File: config.mk
export PLATFORM = asap7
export DESIGN_NAME = gray_rx_decoder
export DESIGN_NICKNAME = d
export VERILOG_FILES = /design/src/rtl/gray_rx_decoder.sv
export SDC_FILE = /design/constraint.sdc
export NUM_CORES = 1
export LEC_CHECK = 0
export ABC_AREA = 1
export BUFFER_PORTS_ARGS = -buffer_cell BUFx2_ASAP7_75t_R
export CORE_MARGIN = 0.75
export CORE_UTILIZATION = 29
export CORNER = WC
export CTS_CLUSTER_DIAMETER = 10
export CTS_CLUSTER_SIZE = 30
export DETAILED_ROUTE_END_ITERATION = 16
export HOLD_SLACK_MARGIN = 15.0
export PLACE_DENSITY_LB_ADDON = 0.12
export SLEW_MARGIN = 20
export SYNTH_ARGS = -nofsm -noshare
export SYNTH_HDL_FRONTEND = slang
export SYNTH_SLANG_ARGS = --single-unit
File: constraint.sdc
# times in ps, capacitances in fF
create_clock -name clk -period 550 [get_ports clk]
set_clock_uncertainty 15 [all_clocks]
set_input_delay 110 -clock clk [delete_from_list [all_inputs] [get_ports clk]]
set_output_delay 110 -clock clk [all_outputs]
set_load 0.5 [all_outputs]
File: src/rtl/gray_rx_decoder.sv
// Gray-code receive monitor: decodes a valid-qualified Gray word and classifies each step.
// Outputs register one cycle after the accepting edge; no backpressure, every valid sample is taken.
module gray_rx_decoder #(
  parameter int WIDTH     = 3,
  parameter int ERR_CNT_W = 8
) (
  input  logic                 clk,
  input  logic                 rst,
  input  logic [WIDTH-1:0]     gray_in,
  input  logic                 gray_valid,
  output logic [WIDTH-1:0]     bin_out,
  output logic                 bin_valid,
  output logic                 dir_up,
  output logic                 step_err,
  output logic                 wrap_pulse,
  output logic                 locked,
  output logic [ERR_CNT_W-1:0] err_count
);

  typedef enum logic [1:0] {
    S_IDLE   = 2'd0,
    S_LOCKED = 2'd1,
    S_ERROR  = 2'd2
  } state_t;

  state_t               r_state;
  logic [WIDTH-1:0]     r_ref;
  logic [WIDTH-1:0]     r_bin;
  logic                 r_bin_valid;
  logic                 r_dir_up;
  logic                 r_step_err;
  logic                 r_wrap;
  logic                 r_locked;
  logic [ERR_CNT_W-1:0] r_err_count;

  logic [WIDTH-1:0]     w_bin;
  logic                 w_acc;
  logic [WIDTH-1:0]     w_delta;
  logic                 w_up;
  logic                 w_down;
  logic                 w_hold;
  logic                 w_wrap;

  // Running XOR from the MSB down gives each binary bit.
  always_comb begin
    w_acc = 1'b0;
    w_bin = '0;
    for (int i = WIDTH - 1; i >= 0; i--) begin
      w_acc    = w_acc ^ gray_in[i];
      w_bin[i] = w_acc;
    end
  end

  assign w_delta = w_bin - r_ref;
  assign w_up    = (w_delta == WIDTH'(1));
  assign w_down  = (w_delta == '1);
  assign w_hold  = (w_delta == '0);
  assign w_wrap  = (w_up && (r_ref == '1)) || (w_down && (r_ref == '0));

  always_ff @(posedge clk) begin
    if (rst) begin
      r_state     <= S_IDLE;
      r_ref       <= '0;
      r_bin       <= '0;
      r_bin_valid <= 1'b0;
      r_dir_up    <= 1'b1;
      r_step_err  <= 1'b0;
      r_wrap      <= 1'b0;
      r_locked    <= 1'b0;
      r_err_count <= '0;
    end else begin
      r_bin_valid <= 1'b0;
      r_step_err  <= 1'b0;
      r_wrap      <= 1'b0;
      if (gray_valid) begin
        r_bin       <= w_bin;
        r_bin_valid <= 1'b1;
        r_ref       <= w_bin;
        case (r_state)
          S_LOCKED: begin
            if (w_up || w_down || w_hold) begin
              if (w_up)   r_dir_up <= 1'b1;
              if (w_down) r_dir_up <= 1'b0;
              r_wrap <= w_wrap;
            end else begin
              r_step_err <= 1'b1;
              if (r_err_count != '1) r_err_count <= r_err_count + 1'b1;
              r_state    <= S_ERROR;
              r_locked   <= 1'b0;
            end
          end
          default: begin
            // IDLE and ERROR both (re)acquire the reference without checking.
            r_state  <= S_LOCKED;
            r_locked <= 1'b1;
          end
        endcase
      end
    end
  end

  assign bin_out    = r_bin;
  assign bin_valid  = r_bin_valid;
  assign dir_up     = r_dir_up;
  assign step_err   = r_step_err;
  assign wrap_pulse = r_wrap;
  assign locked     = r_locked;
  assign err_count  = r_err_count;

endmodule

==> results of run 1 <==
## worst max-delay path: stages
cell and delay [ps]:
BUFx2 46, INVx8 20, NAND2x2 21, AOI21x1 19, OAI21x1 32, FAx1 38
XOR2x2 57, XOR2x2 47, NOR2x1 29, INVx1 27, OAI21x1 42, OAI21x1 35
AOI21x1 21
## synth_stat cells, drive strengths merged
| master | n | area, um^2 |
|---|---|---|
| FA | 1 | 0.204 |
| AND2 | 1 | 0.0875 |
| DFFHQN | 17 | 4.96 |
| AOI21 | 18 | 2.10 |
| INV | 26 | 1.22 |
| XOR2 | 9 | 1.44 |
| AND3 | 4 | 0.350 |
| NAND3 | 8 | 1.28 |
| OA21 | 5 | 0.510 |
| OAI21 | 12 | 1.40 |
| OA211 | 1 | 0.117 |
| AO21 | 2 | 0.175 |
| OR4 | 2 | 0.204 |
| BUF | 6 | 0.656 |
| NAND2 | 13 | 1.20 |
| NOR2 | 10 | 0.875 |
| AO22 | 1 | 0.146 |
## per-stage QoR
step                utilization, %  std cells  TNS [ps]
floorplan                        -        136      -128
finish                        37.7        230         0
global route                  37.7        230         0
detailed placement            37.2        226      -468
CTS                           37.7        230         0
global placement              37.2        226      -371
## worst max path at each step
stage / endpoint / depth (start not counted)
after floorplan: err_count[0] / 14
after global placement: wrap_pulse / 11
after detailed placement: err_count[1] / 13
after CTS: wrap_pulse / 13
after global routing: wrap_pulse / 13
final: err_count[1] / 13
## area by class of cell
type                            instances  area [um^2]  area share [%]
Timing Repair Buffer                   40         3.06            14.1
Sequential cell                        17         4.96            22.8
Inverter                               26         1.33            6.11
Multi-Input combinational cell         87         10.5            48.1
Tap cell                               56         1.63            7.52
Clock buffer                            4        0.292            1.34
## layer usage
metal | vias to the layer above | share of wire [%] | wire length [um] | global-route usage, %
M3 | 30 | 47 | 140 | 8.75
M5 | 0 | 3.7 | 11 | 2.16
M2 | 630 | 44 | 132 | 10.6
M4 | 13 | 4.0 | 12 | 1.29
M7 | - | 0 | 0 | 0
M1 | 505 | - | - | -
M6 | 0 | 0 | 0 | 0
## layout by cell type (no fill, tap or decap), types with 2 or more instances in the layout
cell / Yosys / routed
BUFx2: 3 / 42
INVx1: 22 / 21
AOI21x1: 18 / 18
DFFHQNx1: 17 / 17
OAI21x1: 12 / 12
NOR2x1: 10 / 10
XOR2x2: 9 / 9
NAND2x1: 12 / 8
NAND3x1: 8 / 7
NAND2x2: 1 / 5
OA21x2: 5 / 5
AND3x1: 4 / 4
INVx2: 3 / 3
AO21x1: 2 / 2
OR4x1: 2 / 2
BUFx6f: 3 / 2
## state kept, by name (all words and copies together) (netlist names)
name and cells:
bin_valid 1, err_count 8, bin_out 3, step_err 1, r_state 2, dir_up 1, wrap_pulse 1
## cell families after synthesis
logic type                 synth area share [%]
buffers and inverters                      11.1
DFF                                        29.3
adders and majority gates                  1.21
AOI/OAI and AO/OA                          26.3
and+or+nand+nor                            23.6
xor gates and xnor gates                   8.53
## power groups by stage
stage / clock, mW / sequential (mW) / combinational [mW]
2_1_floorplan: 0 / 0.0322 / 0.0202
3_3_place_gp: 0 / 0.0320 / 0.0258
3_5_place_dp: 0 / 0.0320 / 0.0259
4_1_cts: 0.0157 / 0.0308 / 0.0259
5_1_grt: 0.0167 / 0.0309 / 0.0271
6_report: 0.0150 / 0.0308 / 0.0256
==> flow_metrics.tcl, run 1 <==
set metrics [dict create \
    postCtsSetupBuffers 0 \
    via_per_inst 5.12 \
    clockBufferDepth 2 \
    fin_crit_sh_pct 94.0 \
    diodes 0 \
    wire_per_inst_um 1.29 \
    num_rows 28 \
    clk_pin_slew_ps 50 \
    power.switching_mw 0.0256 \
    postCtsHoldBufs 0 \
    fin_ws_ps 32.9 \
    start_kind "input port" \
    vias 1178 \
    path_class "input port to register" \
    reg2reg_depth 10 \
    drc 0 \
    max_freq_mhz 1930 \
    h-tree-depth 1 \
    synthesis.nets 143 \
    min_period_ps 517 \
    drive_gt1_share_pct 41.4 \
    grt_max_degree 12 \
    power.share.switching_pct 35.8 \
    worstHoldStart "err_count[7]" \
    areaGrowthSynthToFinish_pct 28.3 \
    status "finished, final reports clean" \
    dpl.hpwl_um 252 \
    post_cts_resize_count 0 \
    start_util_pct 29.4 \
    cts_tree "done" \
    clockPowerShare_pct 21.1 \
    grt_pass1_vias 1173 \
    die_y_um 9.14 \
    min_path_type "register to register" \
    dr.pass1.iters 2 \
    r2r_start "bin_out[0]" \
    leakage_nw 245 \
    cp.arrival_ps 546 \
    dieArea_um2 83.5 \
    min_path_cells 1 \
    hold_slack_ps 63.5 \
    ff2ff_setup_slack_ps 44 \
    critPathCaptureType "register" \
    maxSlewViolCount 0 \
    syn_area_um2 16.9 \
    finalPower_mw 0.0714 \
    slew_headroom_pct 57.8 \
    drv_cap 0 \
    finalHoldViolations 0 \
    ant_nets 0 \
    dpl_cell_area_um2 21.4 \
    track_usage_pct 4.68 \
    cts_sinks 17 \
    drt-total-wl_um 297 \
    yosysUniqueCellTypes 21 \
    worst_pin_slew_ps 135 \
    fill_cells 313 \
    powerDensity_nw_per_um2 3290 \
    pre_cts_ws_ps -44.0 \
    p_comb_share_pct 35.8 \
    syn_area_per_cell_um2 0.124 \
    design.core.area_um2 57.6 \
    yosysWarnings 1 \
    final_nets 182 \
    pin_count 22 \
    rsz0062_at_grt "false" \
    p_int_mw 0.0456 \
    worstSetupStartpoint "gray_in[2]" \
    drtIter0Drc 12 \
    synthCells 136 \
    path_max_fanout 8 \
    finalSetupViolCount 0 \
    cts_buffers 3 \
    portBuffers 21 \
    cts_root_buf "BUFx2" \
    r2r_end "err_count[1]" \
    grt_pass1_wl_um 508 \
    gp_congestion 0.507 \
    die_x_um 9.14 \
    seq_power_share_pct 43.1 \
    clock_latency_ps 65 \
    ys_ff_latch 17 \
    final_area_um2 21.7 \
    synth-seq-area-share_pct 29.3 \
    grt_remaining_overflow 0 \
    required_ps 579 \
    vdd_drop_max_mv 0.764 \
    whs_endpoint "err_count[7]" \
]
(Power assumes the default switching activity.)
==> inputs of run 2 (changes only) <==
- CORE_MARGIN: 0.75 -> 1
- SLEW_MARGIN: 20 -> unset
==> run 2 against run 1 <==
Compared with the run above: cell count unchanged; highest routed layer unchanged; flip-flop and latch count did not move; non-clock buffer count is the same; clock power is essentially flat; global-route usage about the same; core utilization is the same; combinational power barely moved.
==> flow_metrics.tcl, run 2 (synthesis gave the netlist of run 1 again) <==
set metrics [dict create \
    status "finished, final reports clean" \
    vias 1176 \
    dpl_cell_area_um2 21.4 \
    fin_crit_sh_pct 94.4 \
    drc 0 \
    finalSetupViolCount 0 \
    use_m3_pct 8.94 \
    crit_family "compound AO/OA/AOI/OAI gates" \
    path_buf_inv 3 \
    slew_headroom_pct 57.5 \
    min_period_ps 519 \
    grt_pass1_wl_um 532 \
    start_util_pct 29.4 \
    die_x_um 9.64 \
    gp_congestion 0.498 \
    final_util_pct 37.7 \
    r2r_end "err_count[3]" \
    largest_reg_flops 8 \
    layout_common_cells "42 x BUFx2, 21 x INVx1, 18 x AOI21x1" \
    wl_m2_um 129 \
    grt_remaining_overflow 0 \
    top_usage_layer "M2" \
    path_class "input port to register" \
    cts_tree "done" \
    portBuffers 21 \
    reg2reg_depth 10 \
    diodes 0 \
    final_cells 230 \
    grtUsagem2_pct 10.3 \
    ant_nets 0 \
    grt_pass1_vias 1195 \
    clock_latency_ps 65 \
    worst_pin_slew_ps 136 \
    finalHoldViolations 0 \
    clockBufferDepth 2 \
    finalPower_mw 0.0715 \
    final_nets 182 \
    maxSlewViolCount 0 \
    pre_cts_ws_ps -47.1 \
    dpl.hpwl_um 260 \
    cpMaxStageDelayCell "XOR2x2" \
    vdd_drop_max_mv 0.556 \
    drt-total-wl_um 311 \
    crit_path_end "wrap_pulse" \
    critical_path_depth 13 \
    fin_ws_ps 31.0 \
    start_kind "input port" \
    cts_buffers 3 \
    min_path_cells 1 \
    critPathCaptureType "register" \
    track_usage_pct 4.68 \
    cts_sinks 17 \
    via_per_inst 5.11 \
    wl_m4_um 16 \
    min_path_type "register to register" \
    drive_gt1_share_pct 41.4 \
    areaGrowthSynthToFinish_pct 28.3 \
    grt_max_degree 12 \
    cts_root_buf "BUFx2" \
    worstHoldStart "err_count[7]" \
    r2r_start "bin_out[0]" \
    pin_count 22 \
    wire_per_inst_um 1.35 \
    worstSetupStartpoint "gray_in[2]" \
    drtIter0Drc 12 \
    design.core.area_um2 57.6 \
    path_cells "BUFx2 -> INVx8 -> NAND2x2 -> AOI21x1 -> OAI21x1 -> FAx1 -> XOR2x2 -> XOR2x2 -> NOR2x1 -> INVx1 -> OAI21x1 -> NAND2x1 -> AOI21x1" \
    ff2ff_setup_slack_ps 42 \
    post_cts_resize_count 0 \
    num_rows 28 \
    rsz0062_at_grt "false" \
    h-tree-depth 1 \
    clk_pin_slew_ps 51 \
    leakage_nw 245 \
    drv_cap 0 \
    postCtsHoldBufs 0 \
    final_area_um2 21.7 \
    use_m4_pct 1.18 \
    dieArea_um2 92.9 \
    wl_m3_um 146 \
    max_stage_delay_ps 58 \
    max_freq_mhz 1930 \
    layout_commonest_cell "BUFx2" \
    postCtsSetupBuffers 0 \
    dp.cells 226 \
    required_ps 578 \
    die_y_um 9.64 \
    path_max_fanout 8 \
    dr.pass1.iters 2 \
    powerDensity_nw_per_um2 3290 \
    cp.arrival_ps 547 \
]
run 2: cell counts in the layout (fill, tap and decap cells not counted):
Identical to the previous run, type by type.
run 2: cell type report:
cell class              count  area (um^2)
fillers                   317         35.8
multi-input cells          87         10.5
flip-flops and latches     17         4.96
repair buffers             40         3.06
well taps                  56         1.63
inverters                  26         1.33
clock buffers               4        0.292
run 2: worst min-delay path by stage:
stage                               to
after detailed placement  err_count[7]
after CTS                 err_count[7]
after global placement    err_count[7]
final                     err_count[7]
after global routing      err_count[7]
after floorplan           err_count[7]
run 2: routing by layer:
metal,vias to the layer above,share of wire [%]
M4,15,5.1
M7,-,0
M5,0,5.8
M1,505,-
M6,0,0
M2,622,41
M3,34,47
run 2: power breakdown:
group	leakage, nW	internal [mW]	total [mW]	switching (mW)
sequential	45.6	0.0300	0.0308	0.000761
combinational	196	0.00983	0.0257	0.0156
clock	3.77	0.00576	0.0150	0.00928
total	245	0.0456	0.0715	0.0257
run 2: stage by stage:
stage | hold WS [ps] | setup TNS [ps]
final | 64.0 | 0
after global routing | 69.2 | 0
after CTS | 64.9 | 0
after detailed placement | 65.1 | -468
after global placement | 63.6 | -347
after floorplan | 61.4 | -128
run 2: worst reg2reg max path, delay by kind of cell, from the launching register on:
family / cells / stage delay (ps)
compound gates: 4 / 150
xor+xnor: 2 / 110
buf+inv: 2 / 72
fa+ha+maj: 1 / 44
simple gates: 1 / 27
flops: 1 / 91
